### src/rtl/calc_req_tracker_if.sv
// Command, DUT-request, DUT-response and completion bundle for calc_req_tracker.
// master = command source / DUT model side, slave = the tracker itself.
interface calc_req_tracker_if #(
    parameter int NUM_PORTS = 4,
    parameter int CMD_W     = 4,
    parameter int TAG_W     = 2,
    parameter int DATA_W    = 32,
    parameter int LAT_W     = 8
);
    logic [NUM_PORTS-1:0]           in_valid;
    logic [NUM_PORTS-1:0]           in_ready;
    logic [NUM_PORTS*CMD_W-1:0]     in_cmd;
    logic [NUM_PORTS*DATA_W-1:0]    in_data;
    logic [NUM_PORTS*CMD_W-1:0]     req_cmd;
    logic [NUM_PORTS*TAG_W-1:0]     req_tag;
    logic [NUM_PORTS*DATA_W-1:0]    req_data;
    logic [NUM_PORTS*2-1:0]         out_resp;
    logic [NUM_PORTS*TAG_W-1:0]     out_tag;
    logic [NUM_PORTS*DATA_W-1:0]    out_data;
    logic [NUM_PORTS-1:0]           cpl_valid;
    logic [NUM_PORTS*TAG_W-1:0]     cpl_tag;
    logic [NUM_PORTS*2-1:0]         cpl_resp;
    logic [NUM_PORTS*DATA_W-1:0]    cpl_data;
    logic [NUM_PORTS*LAT_W-1:0]     cpl_lat;
    logic [NUM_PORTS-1:0]           err_unexp;
    logic [NUM_PORTS-1:0]           err_timeout;
    logic [NUM_PORTS*(TAG_W+1)-1:0] busy_cnt;

    modport master (
        output in_valid, in_cmd, in_data, out_resp, out_tag, out_data,
        input  in_ready, req_cmd, req_tag, req_data, cpl_valid, cpl_tag, cpl_resp,
               cpl_data, cpl_lat, err_unexp, err_timeout, busy_cnt
    );

    modport slave (
        input  in_valid, in_cmd, in_data, out_resp, out_tag, out_data,
        output in_ready, req_cmd, req_tag, req_data, cpl_valid, cpl_tag, cpl_resp,
               cpl_data, cpl_lat, err_unexp, err_timeout, busy_cnt
    );
endinterface

### src/rtl/calc_req_tracker.sv
// Per-port request issuer and tag tracker with latency measurement for CALC-family DUTs.
// Optional tag timeout is built when CALC_TRK_TIMEOUT_EN is defined.
module calc_req_tracker #(
    parameter int NUM_PORTS = 4,
    parameter int CMD_W     = 4,
    parameter int TAG_W     = 2,
    parameter int DATA_W    = 32,
    parameter int LAT_W     = 8,
    parameter int TIMEOUT   = 200
) (
    input  logic               c_clk,
    input  logic               reset,
    calc_req_tracker_if.slave  bus
);
    localparam int              NUM_TAGS = 2 ** TAG_W;
    localparam logic [LAT_W-1:0] LAT_MAX = '1;

    // Holds in_ready low until the first clock after reset is released.
    logic ready_en_reg;

    always_ff @(posedge c_clk) begin
        if (!reset) ready_en_reg <= 1'b0;
        else        ready_en_reg <= 1'b1;
    end

`ifndef CALC_TRK_TIMEOUT_EN
    logic [31:0] unused_timeout;
    assign unused_timeout = 32'(TIMEOUT);
`endif

    genvar gi;
    generate
        for (gi = 0; gi < NUM_PORTS; gi++) begin : g_port
            logic [CMD_W-1:0]    cmd;
            logic [DATA_W-1:0]   data;
            logic [1:0]          resp;
            logic [TAG_W-1:0]    rsp_tag;
            logic [DATA_W-1:0]   rsp_data;
            logic [NUM_TAGS-1:0] busy_reg;
            logic [NUM_TAGS-1:0] busy_next;
            logic [NUM_TAGS-1:0] expire;
            logic [LAT_W-1:0]    age_reg [NUM_TAGS];
            logic [LAT_W-1:0]    age_now [NUM_TAGS];
            logic [TAG_W-1:0]    free_tag;
            logic                ready;
            logic                issue;
            logic                rsp_hit;
            logic                rsp_miss;

            logic [CMD_W-1:0]    req_cmd_reg;
            logic [TAG_W-1:0]    req_tag_reg;
            logic [DATA_W-1:0]   req_data_reg;
            logic                cpl_valid_reg;
            logic [TAG_W-1:0]    cpl_tag_reg;
            logic [1:0]          cpl_resp_reg;
            logic [DATA_W-1:0]   cpl_data_reg;
            logic [LAT_W-1:0]    cpl_lat_reg;
            logic                err_unexp_reg;

            assign cmd      = bus.in_cmd[gi*CMD_W +: CMD_W];
            assign data     = bus.in_data[gi*DATA_W +: DATA_W];
            assign resp     = bus.out_resp[gi*2 +: 2];
            assign rsp_tag  = bus.out_tag[gi*TAG_W +: TAG_W];
            assign rsp_data = bus.out_data[gi*DATA_W +: DATA_W];

            assign ready    = ready_en_reg & ~(&busy_reg);
            assign issue    = bus.in_valid[gi] & ready & (cmd != '0);
            assign rsp_hit  = (resp != 2'd0) &  busy_reg[rsp_tag];
            assign rsp_miss = (resp != 2'd0) & ~busy_reg[rsp_tag];

            // age_now is the age as seen at the coming edge, i.e. cycles since the issue edge.
            always_comb begin
                free_tag = '0;
                for (int t = NUM_TAGS - 1; t >= 0; t--) begin
                    if (!busy_reg[t]) free_tag = TAG_W'(t);
                end
                for (int t = 0; t < NUM_TAGS; t++) begin
                    age_now[t] = (age_reg[t] == LAT_MAX) ? LAT_MAX : age_reg[t] + 1'b1;
                end
            end

`ifdef CALC_TRK_TIMEOUT_EN
            logic err_timeout_reg;

            // A response arriving on the expiry edge takes precedence over the timeout.
            always_comb begin
                expire = '0;
                for (int t = 0; t < NUM_TAGS; t++) begin
                    expire[t] = busy_reg[t] && (age_now[t] == LAT_W'(TIMEOUT))
                                && !(rsp_hit && (rsp_tag == TAG_W'(t)));
                end
            end

            always_ff @(posedge c_clk) begin
                if (!reset) err_timeout_reg <= 1'b0;
                else        err_timeout_reg <= |expire;
            end

            assign bus.err_timeout[gi] = err_timeout_reg;
`else
            assign expire              = '0;
            assign bus.err_timeout[gi] = 1'b0;
`endif

            always_comb begin
                busy_next = busy_reg & ~expire;
                if (rsp_hit) busy_next[rsp_tag]  = 1'b0;
                if (issue)   busy_next[free_tag] = 1'b1;
            end

            always_ff @(posedge c_clk) begin
                if (!reset) begin
                    busy_reg      <= '0;
                    req_cmd_reg   <= '0;
                    req_tag_reg   <= '0;
                    req_data_reg  <= '0;
                    cpl_valid_reg <= 1'b0;
                    cpl_tag_reg   <= '0;
                    cpl_resp_reg  <= '0;
                    cpl_data_reg  <= '0;
                    cpl_lat_reg   <= '0;
                    err_unexp_reg <= 1'b0;
                    for (int t = 0; t < NUM_TAGS; t++) age_reg[t] <= '0;
                end else begin
                    busy_reg <= busy_next;
                    for (int t = 0; t < NUM_TAGS; t++) begin
                        if (issue && (free_tag == TAG_W'(t))) age_reg[t] <= '0;
                        else if (busy_reg[t])                 age_reg[t] <= age_now[t];
                    end
                    req_cmd_reg   <= issue ? cmd : '0;
                    req_tag_reg   <= issue ? free_tag : '0;
                    req_data_reg  <= issue ? data : '0;
                    cpl_valid_reg <= rsp_hit;
                    cpl_tag_reg   <= rsp_hit ? rsp_tag : '0;
                    cpl_resp_reg  <= rsp_hit ? resp : '0;
                    cpl_data_reg  <= rsp_hit ? rsp_data : '0;
                    cpl_lat_reg   <= rsp_hit ? age_now[rsp_tag] : '0;
                    err_unexp_reg <= rsp_miss;
                end
            end

            assign bus.in_ready[gi]                          = ready;
            assign bus.req_cmd[gi*CMD_W +: CMD_W]            = req_cmd_reg;
            assign bus.req_tag[gi*TAG_W +: TAG_W]            = req_tag_reg;
            assign bus.req_data[gi*DATA_W +: DATA_W]         = req_data_reg;
            assign bus.cpl_valid[gi]                         = cpl_valid_reg;
            assign bus.cpl_tag[gi*TAG_W +: TAG_W]            = cpl_tag_reg;
            assign bus.cpl_resp[gi*2 +: 2]                   = cpl_resp_reg;
            assign bus.cpl_data[gi*DATA_W +: DATA_W]         = cpl_data_reg;
            assign bus.cpl_lat[gi*LAT_W +: LAT_W]            = cpl_lat_reg;
            assign bus.err_unexp[gi]                         = err_unexp_reg;
            assign bus.busy_cnt[gi*(TAG_W+1) +: (TAG_W+1)]   = (TAG_W+1)'($countones(busy_reg));
        end
    endgenerate
endmodule

### src/flat_wrapper.sv
// flat-port wrapper written by rule: the top's interface ports become plain ports
module calc_req_tracker_flat 
#(
    parameter int NUM_PORTS = 4,
    parameter int CMD_W     = 4,
    parameter int TAG_W     = 2,
    parameter int DATA_W    = 32,
    parameter int LAT_W     = 8,
    parameter int TIMEOUT   = 200
)
  (c_clk, reset, bus_in_valid, bus_in_cmd, bus_in_data, bus_out_resp, bus_out_tag, bus_out_data, bus_in_ready, bus_req_cmd, bus_req_tag, bus_req_data, bus_cpl_valid, bus_cpl_tag, bus_cpl_resp, bus_cpl_data, bus_cpl_lat, bus_err_unexp, bus_err_timeout, bus_busy_cnt);
  calc_req_tracker_if #(.NUM_PORTS(NUM_PORTS), .CMD_W(CMD_W), .TAG_W(TAG_W), .DATA_W(DATA_W), .LAT_W(LAT_W)) bus_i ();
  input  logic c_clk;
  input  logic reset;
  input wire logic [$bits(bus_i.in_valid)-1:0] bus_in_valid;
  input wire logic [$bits(bus_i.in_cmd)-1:0] bus_in_cmd;
  input wire logic [$bits(bus_i.in_data)-1:0] bus_in_data;
  input wire logic [$bits(bus_i.out_resp)-1:0] bus_out_resp;
  input wire logic [$bits(bus_i.out_tag)-1:0] bus_out_tag;
  input wire logic [$bits(bus_i.out_data)-1:0] bus_out_data;
  output wire logic [$bits(bus_i.in_ready)-1:0] bus_in_ready;
  output wire logic [$bits(bus_i.req_cmd)-1:0] bus_req_cmd;
  output wire logic [$bits(bus_i.req_tag)-1:0] bus_req_tag;
  output wire logic [$bits(bus_i.req_data)-1:0] bus_req_data;
  output wire logic [$bits(bus_i.cpl_valid)-1:0] bus_cpl_valid;
  output wire logic [$bits(bus_i.cpl_tag)-1:0] bus_cpl_tag;
  output wire logic [$bits(bus_i.cpl_resp)-1:0] bus_cpl_resp;
  output wire logic [$bits(bus_i.cpl_data)-1:0] bus_cpl_data;
  output wire logic [$bits(bus_i.cpl_lat)-1:0] bus_cpl_lat;
  output wire logic [$bits(bus_i.err_unexp)-1:0] bus_err_unexp;
  output wire logic [$bits(bus_i.err_timeout)-1:0] bus_err_timeout;
  output wire logic [$bits(bus_i.busy_cnt)-1:0] bus_busy_cnt;
  assign bus_i.in_valid = bus_in_valid;
  assign bus_i.in_cmd = bus_in_cmd;
  assign bus_i.in_data = bus_in_data;
  assign bus_i.out_resp = bus_out_resp;
  assign bus_i.out_tag = bus_out_tag;
  assign bus_i.out_data = bus_out_data;
  assign bus_in_ready = bus_i.in_ready;
  assign bus_req_cmd = bus_i.req_cmd;
  assign bus_req_tag = bus_i.req_tag;
  assign bus_req_data = bus_i.req_data;
  assign bus_cpl_valid = bus_i.cpl_valid;
  assign bus_cpl_tag = bus_i.cpl_tag;
  assign bus_cpl_resp = bus_i.cpl_resp;
  assign bus_cpl_data = bus_i.cpl_data;
  assign bus_cpl_lat = bus_i.cpl_lat;
  assign bus_err_unexp = bus_i.err_unexp;
  assign bus_err_timeout = bus_i.err_timeout;
  assign bus_busy_cnt = bus_i.busy_cnt;
  calc_req_tracker #(.NUM_PORTS(NUM_PORTS), .CMD_W(CMD_W), .TAG_W(TAG_W), .DATA_W(DATA_W), .LAT_W(LAT_W), .TIMEOUT(TIMEOUT)) u_core (.c_clk(c_clk), .reset(reset), .bus(bus_i));
endmodule
### config.mk
export PLATFORM = ihp-sg13g2
export DESIGN_NAME = calc_req_tracker_flat
export DESIGN_NICKNAME = d
export VERILOG_FILES = /design/src/rtl/calc_req_tracker_if.sv /design/src/rtl/calc_req_tracker.sv /design/src/flat_wrapper.sv
export SDC_FILE = /design/constraint.sdc
export NUM_CORES = 1
export LEC_CHECK = 0
export BUFFER_PORTS_ARGS = -buffer_cell sg13g2_buf_2
export CAP_MARGIN = 30
export CORE_AREA = 25 25 335 276
export CTS_BUF_LIST = sg13g2_buf_2 sg13g2_buf_4 sg13g2_buf_8
export CTS_CLUSTER_SIZE = 5
export DETAILED_ROUTE_END_ITERATION = 7
export DIE_AREA = 0 0 360 301
export PLACE_DENSITY = 0.83
export SLEW_MARGIN = 20
export SYNTH_ARGS = -nofsm -noshare
export SYNTH_HDL_FRONTEND = slang
export SYNTH_SLANG_ARGS = --single-unit
### constraint.sdc
create_clock -name c_clk -period 1.47 [get_ports c_clk]
set_input_delay 0.294 -clock c_clk [delete_from_list [all_inputs] [get_ports c_clk]]
set_output_delay 0.294 -clock c_clk [all_outputs]
set_load 0.005 [all_outputs]
==> results of run 1 <==
[layout make-up]
cell class	count	area, um2
clock buffer	130	3070
clock inverter	1	5.44
fill	3603	24800
inverter	109	613
multi-input combinational	1470	14100
sequential	481	23600
tie	485	3520
timing repair buffer	823	7480
[what timing repair did]
item,in CTS,in global routing
pin swaps,0,4
setup buffers,0,5
hold endpoints to repair,0,5
setup endpoints to repair,10,11
resized for setup,17,26
hold buffers,0,5
[metrics by stage]
stage / setup slack (ns) / TNS [ns] / hold slack (ns) / utilization (%) / instances
finish: 0.0906 / 0 / 0.0746 / 67.9 / 3499
floorplan: 0.300 / 0 / 0.271 / - / 2864
global route: -0.0171 / -0.0214 / 0.00158 / 67.9 / 3499
global placement: 0.140 / 0 / 0.293 / 63.5 / 3356
CTS: -0.00106 / -0.00106 / 0.0156 / 67.5 / 3489
detailed placement: 0.0896 / 0 / 0.303 / 63.5 / 3358
[metal layers]
layer / vias up / part of all wire [%] / GRT usage, %
Metal3: 561 / 42 / 17.2
Metal4: 2 / 2.8 / 0.165
Metal2: 8708 / 55 / 28.8
Metal5: - / 0.058 / 0.0248
Metal1: 9932 / - / -
[cell usage in the layout (no fill, tap or decap), types with 10 or more instances in the layout]
master	n
sg13g2_buf_2	663
sg13g2_tiehi	481
sg13g2_dfrbpq_1	467
sg13g2_and2_1	336
sg13g2_a21oi_1	188
sg13g2_o21ai_1	187
sg13g2_buf_8	144
sg13g2_buf_1	137
sg13g2_nand2_1	127
sg13g2_nor2_1	125
sg13g2_inv_1	103
sg13g2_nand3_1	95
sg13g2_a22oi_1	59
sg13g2_nand2b_1	38
sg13g2_nand4_1	34
sg13g2_nor3_1	33
sg13g2_a21o_1	31
sg13g2_nor2b_1	28
sg13g2_and3_1	28
sg13g2_or2_1	21
sg13g2_xnor2_1	17
sg13g2_and4_1	17
sg13g2_nor4_1	16
sg13g2_dfrbpq_2	14
sg13g2_nor3_2	12
sg13g2_xor2_1	11
sg13g2_nand3b_1	11
sg13g2_a221oi_1	10
[how the worst max path moves through the flow]
stage	to	cells past startpoint	start
floorplan	u_core.g_port[0].cpl_lat_reg[7]	9	bus_out_tag[0]
global placement	u_core.g_port[3].cpl_data_reg[21]	7	bus_out_tag[6]
detailed placement	u_core.g_port[2].req_cmd_reg[3]	7	reset
CTS	bus_busy_cnt[4]	5	u_core.g_port[1].busy_reg[1]
global route	bus_busy_cnt[4]	5	u_core.g_port[1].busy_reg[1]
finish	bus_busy_cnt[1]	4	u_core.g_port[0].busy_reg[1]
[power groups by stage]
stage                     logic, mW  clock network, mW  registers (mW)
after floorplan               0.615                  0            18.1
after global placement         1.06                  0            18.1
after detailed placement       1.09                  0            18.1
after CTS                      1.10               10.3            18.0
after global routing           1.26               10.9            18.0
final                          1.14               10.2            18.0
[cells by family (layout without fill, tap and decap cells)]
logic type	count (synthesis)	after routing	share of synthesized area (%)
other	2	485	0.0346
buffers and inverters	428	1063	10.2
muxes	10	10	0.671
DFF	481	481	56.2
and+or+nand+nor	953	953	20.8
xor gates and xnor gates	28	28	0.970
AOI/OAI and AO/OA	479	479	11.1
[worst max-delay path: cells and delay by family, from the launching register on]
| kind | cells | cell delay [ns] |
|---|---|---|
| compound gates | 2 | 0.28 |
| simple gates | 1 | 0.09 |
| buf+inv | 1 | 0.12 |
| flops | 1 | 0.22 |
==> run summary, run 1 <==
Status
* outcome: finished with violations
* violations in the final reports: max-fanout violations

Logic synthesis
* number of different library cells in the post-synthesis netlist: 42
* flops & latches, synth: 481
* yosys synthesis warning count: 1
* Synth top area share: 56.2%
* Cell Area, Synth: 41900 um2
* most numerous cell types in the synthesized netlist: 481 x sg13g2_dfrbpq_1, 338 x sg13g2_and2_1, 189 x sg13g2_a21oi_1
* leading register cell type out of synthesis: sg13g2_dfrbpq_1
* Mapped Cells: 2381
* main area contributors after synthesis: sg13g2_dfrbpq_1 56%, sg13g2_and2_1 7.3%, sg13g2_a21oi_1 4.1%, sg13g2_o21ai_1 4.0%, sg13g2_buf_4 2.8%
* dominant cell by count in the synthesized netlist: sg13g2_dfrbpq_1
* area leader, netlist: sg13g2_dfrbpq_1
* Avg Inst Size Synth: 17.6 um2
* proportion of synthesized chip area in sequential cells: 56.2%

Clock tree
* Sink Count: 481
* insertion delay to the later sink of the worst-skew pair: 0.37 ns
* number of clock buffers inserted by TritonCTS: 114
* H-tree level count: 4
* clock slew at reported path FFs: 0.03 ns
* Root Driver: sg13g2_buf_8
* clk buf depth: 3
* TritonCTS clock tree: built

Global routing
* wire length of the first global-routing pass: 142 mm
* total routing resource utilization after global routing: 11.2%
* initial antenna violation count: 0
* total overflow reported by the global router: 0
* number of global-route vias before repair: 19.1k
* maximum number of pins on one net before global-route repair: 17

Timing
* Fin. Hold Viols: 0
* max_slew headroom: 86.9%
* number of slew-limit violations in the final report: 0
* clock period minus worst slack: 1.38 ns
* FMAX: 725 MHz
* RSZ-0062 raised after global routing: yes
* max-fanout violation count: 1
* worst setup skew after layout: 0.0152 ns
* final-report setup violation count: 0
* slew at the pin closest to its max-slew limit: 0.327 ns
* final worst-path cycle share: 93.8%

Min path
* start point of the worst min-delay path: bus_out_data[67]
* worst min path class: in2reg
* end point of the worst hold path: u_core.g_port[2].cpl_data_reg[3]
* worst hold path cell count: 2

Critical path
* maximum fanout along the worst path: 5
* startpoint of the worst-slack reg-to-reg timing path: u_core.g_port[2].busy_reg[0]
* crit path capture type: output port
* count of cells along the worst register-to-register path: 8
* slowest cell on the critical path: sg13g2_dfrbpq_2
* required time of the critical path: 1.18 ns
* data arrival at the endpoint of the critical path: 1.09 ns
* Critical Path Max Stage Delay: 0.22 ns
* Register-to-Register Setup Slack: 0.10 ns
* critical path cell sequence: nand2_2, a21o_1, a221oi_1, buf_2
* class of the most critical setup path: reg2out
* endpoint of the lowest-slack register-to-register path: u_core.g_port[2].req_data_reg[1]
* crit path launch type: flip-flop

Detailed routing
* routed via count divided by cell count: 5.49
* Metal4 routed WL: 2.76 mm
* detailed-route DRC error count: 0
* DRC violation total after the first TritonRoute iteration: 1183
* Total Wirelength: 97.0 mm
* Post-DRT Antenna Nets: 0
* total vias in the final route: 19.2k
* Routed Metal2 length: 53.8 mm
* First-pass DRT Iterations: 5
* wire length on Metal3: 40.4 mm
* post-DR wirelength/cell: 27.7 um

Power and ir drop
* maximum VDD drop: 0.00922 V
* Design Power: 29.3 mW
* Power Density: 560 nW/um2
* Seq pwr share: 61.4%
* share of power burned in combinational logic: 3.9%
* switching power of the nets: 4.42 mW
* Pint: 24.9 mW
* clock network power share: 34.7%
* Switching Share: 15.1%
* Lkg Pwr: 1890 nW

Placed design
* global placement routability congestion: 0.600
* total half-perimeter wirelength after legalization and detailed placement: 78.9 mm
* IO buf count: 645
* total cell area at the placement stage: 49000 um2

Final layout
* cell area after layout: 52300 um2
* signed area change from the synthesized netlist to the final layout: 24.9%
* layout cell share with drive strength beyond 1: 24.9%
* final antenna diode count: 0
* layout net count: 3778

Run
* MaxCap Viol Count: 0

Floorplan
* Well-Tap Cells: 0
* Total Die Area: 108000 um2
* core box area: 77100 um2
* row count: 66
* die height: 301 um
* number of top-level pins: 650
* initial core utilization: 54.4%
* Die Span X: 360 um

Note: power is estimated with default switching activity, not from simulation.
==> run 2: changes to the inputs <==
--- a/config.mk
+++ b/config.mk
@@ -17,3 +17,4 @@
 export SYNTH_ARGS = -nofsm -noshare
 export SYNTH_HDL_FRONTEND = slang
 export SYNTH_SLANG_ARGS = --single-unit
+export TNS_END_PERCENT = 20
==> constraint.sdc (replaced) <==
create_clock -name c_clk -period 1.47 [get_ports c_clk]
set_input_delay 0.294 -clock c_clk [delete_from_list [all_inputs] [get_ports c_clk]]
set_output_delay 0.294 -clock c_clk [all_outputs]
set_load 0.1 [all_outputs]
==> run 2 against run 1 <==
  * The run still ends with max-fanout violations unresolved
  * Core utilization up 0.35 points
  * Non-clock buffer count up 20
  * Register-to-register slack about the same
  * Sequential power about the same
  * Wire length up 2.1%
  * Clock power about the same
  * Via count up 1.8%
  * Worst hold slack worse by 0.0040 ns
  * Maximum frequency down 5.4%
  * Power up 2.1%
  * Die area unchanged
  * Critical endpoint unchanged
==> run summary, run 2 (synthesized netlist as in run 1, its figures left out) <==
Floorplan
* initial core utilization: 54.4%
* die height: 301 um
* Total Die Area: 108000 um2
* core box area: 77100 um2
* Die Span X: 360 um
* Well-Tap Cells: 0
* number of top-level pins: 650
* row count: 66

Global routing
* number of global-route vias before repair: 19.2k
* total overflow reported by the global router: 0
* maximum number of pins on one net before global-route repair: 17
* total routing resource utilization after global routing: 11.4%
* initial antenna violation count: 0
* wire length of the first global-routing pass: 144 mm

Detailed routing
* Total Wirelength: 99.1 mm
* Metal4 routed WL: 3.26 mm
* First-pass DRT Iterations: 5
* routed via count divided by cell count: 5.56
* post-DR wirelength/cell: 28.1 um
* Post-DRT Antenna Nets: 0
* Routed Metal2 length: 54.4 mm
* total vias in the final route: 19.6k
* DRC violation total after the first TritonRoute iteration: 1237
* detailed-route DRC error count: 0
* wire length on Metal3: 41.3 mm

Final layout
* layout cell share with drive strength beyond 1: 24.6%
* signed area change from the synthesized netlist to the final layout: 25.5%
* layout net count: 3798
* final core area utilization: 68.2%
* final antenna diode count: 0
* post-route non-filler standard cell count: 3519
* most common library cell in the layout ignoring fill and taps: sg13g2_buf_2
* highest-count cells in the layout ignoring fill and taps: 647 x sg13g2_buf_2, 481 x sg13g2_tiehi, 469 x sg13g2_dfrbpq_1, 336 x sg13g2_and2_1, 188 x sg13g2_a21oi_1

Timing
* max_slew headroom: 86.1%
* final worst-path cycle share: 99.2%
* number of slew-limit violations in the final report: 0
* max-fanout violation count: 1
* slew at the pin closest to its max-slew limit: 0.349 ns
* final-report setup violation count: 0
* worst setup skew after layout: 0.0144 ns
* Fin. Hold Viols: 0
* FMAX: 686 MHz
* RSZ-0062 raised after global routing: yes
* clock period minus worst slack: 1.46 ns
* smallest setup slack after layout: 0.0121 ns

Power and ir drop
* Power Density: 569 nW/um2
* Lkg Pwr: 1880 nW
* maximum VDD drop: 0.0126 V

Clock tree
* clock slew at reported path FFs: 0.03 ns
* number of clock buffers inserted by TritonCTS: 114
* insertion delay to the later sink of the worst-skew pair: 0.37 ns
* clk buf depth: 3
* TritonCTS clock tree: built
* Root Driver: sg13g2_buf_8
* H-tree level count: 4
* Sink Count: 481

Critical path
* crit path capture type: output port
* crit path launch type: flip-flop
* maximum fanout along the worst path: 4
* data arrival at the endpoint of the critical path: 1.16 ns
* required time of the critical path: 1.18 ns
* class of the most critical setup path: reg2out
* Register-to-Register Setup Slack: 0.09 ns

Placed design
* global placement routability congestion: 0.599
* placed instance count: 3372
* IO buf count: 645
* minimum setup slack after placement: 0.0636 ns
* total half-perimeter wirelength after legalization and detailed placement: 80.2 mm

Run
* MaxCap Viol Count: 0

Min path
* worst min path class: in2reg

Status
* violations in the final reports: max-fanout violations
* outcome: finished with violations

-- run 2: changes by cell type in the layout (fill, tap and decap cells not counted), sizes merged --
cell / change
buf: +24
dlygate4sd3: -4
-- run 2: per-stage QoR --
step                instance area (um2)  TNS [ns]  power (mW)  hold slack [ns]
floorplan                         45400     -1.18        19.3            0.271
global placement                  49100         0        19.8            0.293
detailed placement                49100         0        19.8            0.305
CTS                               52400   -0.0101        30.0           0.0250
global route                      52600    -0.302        30.7          0.00158
finish                            52600         0        29.9           0.0707
-- run 2: repair_timing --
item                                    CTS  global route
gates resized for setup                  37            18
cloned                                    0             0
setup buffers                             8             7
hold endpoints to repair                  0             1
endpoints found under the setup margin   15            22
hold buffers                              0             1
pin swaps                                 3             9
-- run 2: worst max-delay path, cell delays in order, from the launching register on --
cell             delay, ns
sg13g2_dfrbpq_2       0.22
sg13g2_nand2_2        0.07
sg13g2_buf_1          0.10
sg13g2_nor3_2         0.16
sg13g2_a221oi_1       0.10
sg13g2_buf_8          0.14
-- run 2: layout make-up --
cell class / instances / area, um2
Sequential cell: 481 / 23600
Clock buffer: 130 / 3070
Multi-Input combinational cell: 1470 / 14100
Clock inverter: 1 / 5.44
Inverter: 109 / 611
Fill cell: 3592 / 24500
Timing Repair Buffer: 843 / 7740
Tie cell: 485 / 3520
-- run 2: final timing paths --
kind                            depth (start not counted)                                end                            from
worst max-delay path                                    5                    bus_busy_cnt[1]    u_core.g_port[0].busy_reg[1]
worst min-delay path                                    2  u_core.g_port[0].cpl_data_reg[26]                bus_out_data[26]
worst max register to register                          6     u_core.g_port[2].age_reg[3][5]             u_core.ready_en_reg
worst min register to register                          2     u_core.g_port[2].age_reg[2][3]  u_core.g_port[2].age_reg[2][3]
-- run 2: where the power goes --
group          switching [mW]  total, mW  internal, mW
combinational            1.24       1.77         0.532
sequential             0.0522       18.0          18.0
clock                    3.71       10.2          6.45
total                    5.01       29.9          24.9
-- run 2: layer usage --
metal	GRT usage, %	vias up	share of wire [%]
Metal3	17.3	673	42
Metal5	0.0155	-	0.092
Metal4	0.208	11	3.3
Metal1	-	9984	-
Metal2	29.6	8882	55
==> run 3: changes to the inputs <==
==> constraint.sdc (replaced) <==
create_clock -name c_clk -period 1.47 [get_ports c_clk]
set_input_delay 0.294 -clock c_clk [delete_from_list [all_inputs] [get_ports c_clk]]
set_output_delay 0.294 -clock c_clk [all_outputs]
set_load 0.01 [all_outputs]
==> run 3 against run 2 <==
  * The run still ends with max-fanout violations unresolved
  * Sequential share of layout area rose by 0.29 points
  * Final cell count decreased by 0.63%
  * Largest cell class unchanged
  * Non-clock buffer count decreased by 22
  * Clock skew is 0.0028 ns higher
  * Worst hold slack improved by 0.0017 ns
  * Clock power about the same
  * Clock-buffer cell count unchanged
  * Combinational power decreased by 33%
  * Critical path type unchanged
  * Sequential cell count unchanged
  * Via count shrank 0.85%
  * Power is 1.9% lower
  * Worst setup slack improved by 0.048 ns
  * Highest routed layer unchanged
==> run summary, run 3 (synthesized netlist as in run 1, its figures left out) <==
Status
* outcome: finished with violations
* violations in the final reports: max-fanout violations

Global routing
* total routing resource utilization after global routing: 11.2%
* maximum number of pins on one net before global-route repair: 17
* number of global-route vias before repair: 19.1k
* wire length of the first global-routing pass: 142 mm
* initial antenna violation count: 0
* total overflow reported by the global router: 0

Run
* MaxCap Viol Count: 0

Floorplan
* row count: 66
* Die Span X: 360 um
* die height: 301 um
* Total Die Area: 108000 um2
* number of top-level pins: 650
* core box area: 77100 um2
* initial core utilization: 54.4%
* Well-Tap Cells: 0

Timing
* worst hold slack: 0.0723 ns
* number of slew-limit violations in the final report: 0
* max_slew headroom: 87.2%
* Fin. Hold Viols: 0
* clock period minus worst slack: 1.41 ns
* worst setup skew after layout: 0.0172 ns
* FMAX: 709 MHz
* slew at the pin closest to its max-slew limit: 0.321 ns
* max-fanout violation count: 1
* RSZ-0062 raised after global routing: yes
* final worst-path cycle share: 95.9%
* final-report setup violation count: 0

Detailed routing
* Total Wirelength: 97.4 mm
* First-pass DRT Iterations: 5
* wire length on Metal3: 40.2 mm
* Routed Metal2 length: 54.0 mm
* Post-DRT Antenna Nets: 0
* routed via count divided by cell count: 5.54
* post-DR wirelength/cell: 27.8 um
* detailed-route DRC error count: 0
* top sig layer: Metal5
* Metal4 routed WL: 3.01 mm
* total vias in the final route: 19.4k
* DRC violation total after the first TritonRoute iteration: 1350

Critical path
* crit path capture type: output port
* maximum fanout along the worst path: 4
* slowest cell on the critical path: sg13g2_dfrbpq_2
* Buffers & Inverters on Critical Path: 3
* Critical Path Max Stage Delay: 0.19 ns
* required time of the critical path: 1.18 ns
* critical path cell sequence: buf_8, nand2_2, buf_4, nor3_2, a221oi_1, buf_2
* kind of cell with the highest combined delay on the critical path: buffers and inverters
* class of the most critical setup path: reg2out
* crit path launch type: flip-flop
* data arrival at the endpoint of the critical path: 1.12 ns

Final layout
* final antenna diode count: 0
* signed area change from the synthesized netlist to the final layout: 24.7%
* layout cell share with drive strength beyond 1: 24.9%
* layout net count: 3776
* most common library cell in the layout ignoring fill and taps: sg13g2_buf_2
* highest-count cells in the layout ignoring fill and taps: 667 x sg13g2_buf_2, 481 x sg13g2_tiehi, 469 x sg13g2_dfrbpq_1, 336 x sg13g2_and2_1, 189 x sg13g2_a21oi_1

Clock tree
* number of clock buffers inserted by TritonCTS: 114
* Sink Count: 481
* insertion delay to the later sink of the worst-skew pair: 0.37 ns
* TritonCTS clock tree: built
* clock slew at reported path FFs: 0.03 ns
* Root Driver: sg13g2_buf_8
* H-tree level count: 4
* clk buf depth: 3

Power and ir drop
* Lkg Pwr: 1890 nW
* maximum VDD drop: 0.0127 V
* Power Density: 562 nW/um2
* Design Power: 29.4 mW

Placed design
* IO buf count: 645
* global placement routability congestion: 0.598
* total half-perimeter wirelength after legalization and detailed placement: 79.4 mm

Min path
* worst min path class: in2reg

[run 3: final cells by class]
class	count	area [um2]
clock buffer	130	3070
clock inverter	1	5.44
fill	3638	24800
inverter	109	613
multi-input combinational	1470	14100
sequential	481	23600
tie	485	3520
timing repair buffer	821	7410
[run 3: per-layer routing]
layer	vias up	track usage (%)
Metal5	-	0
Metal4	15	0.0746
Metal3	651	17.1
Metal2	8793	29.0
Metal1	9925	-
[run 3: worst paths after layout]
path                                        from                           endpoint  slack, ns  cells past startpoint
hold / removal                   bus_in_data[51]  u_core.g_port[1].req_data_reg[19]       0.07                      2
setup reg to reg             u_core.ready_en_reg     u_core.g_port[1].age_reg[2][1]       0.11                      7
setup / recovery    u_core.g_port[0].busy_reg[1]                    bus_busy_cnt[1]       0.06                      6
hold reg to reg   u_core.g_port[2].age_reg[2][3]     u_core.g_port[2].age_reg[2][3]       0.30                      2
[run 3: stage by stage]
step | utilization (%) | instances | setup TNS (ns) | cell area, um2 | setup slack (ns)
detailed placement | 63.6 | 3359 | 0 | 49000 | 0.0503
floorplan | - | 2864 | 0 | 45400 | 0.300
global route | 67.8 | 3497 | -0.0639 | 52300 | -0.0500
CTS | 67.6 | 3491 | 0 | 52200 | 0.000409
global placement | 63.6 | 3357 | 0 | 49000 | 0.107
finish | 67.8 | 3497 | 0 | 52300 | 0.0597
[run 3: power breakdown]
| part | switching (mW) | internal (mW) | total (mW) |
|---|---|---|---|
| Clock | 3.74 | 6.45 | 10.2 |
| Sequential | 0.0502 | 18.0 | 18.0 |
| Combinational | 0.676 | 0.500 | 1.18 |
[run 3: worst reg2reg max path, delay by kind of cell, from the launching register on]
kind	cells	stage delay (ns)
flops	1	0.18
simple gates	2	0.41
buf+inv	2	0.30
compound gates	3	0.34
[run 3: what timing repair did]
action,4_1_cts,5_1_grt
pin swaps,1,5
hold buffers,0,0
setup buffers,1,6
resized for setup,15,19
setup endpoints to repair,9,30
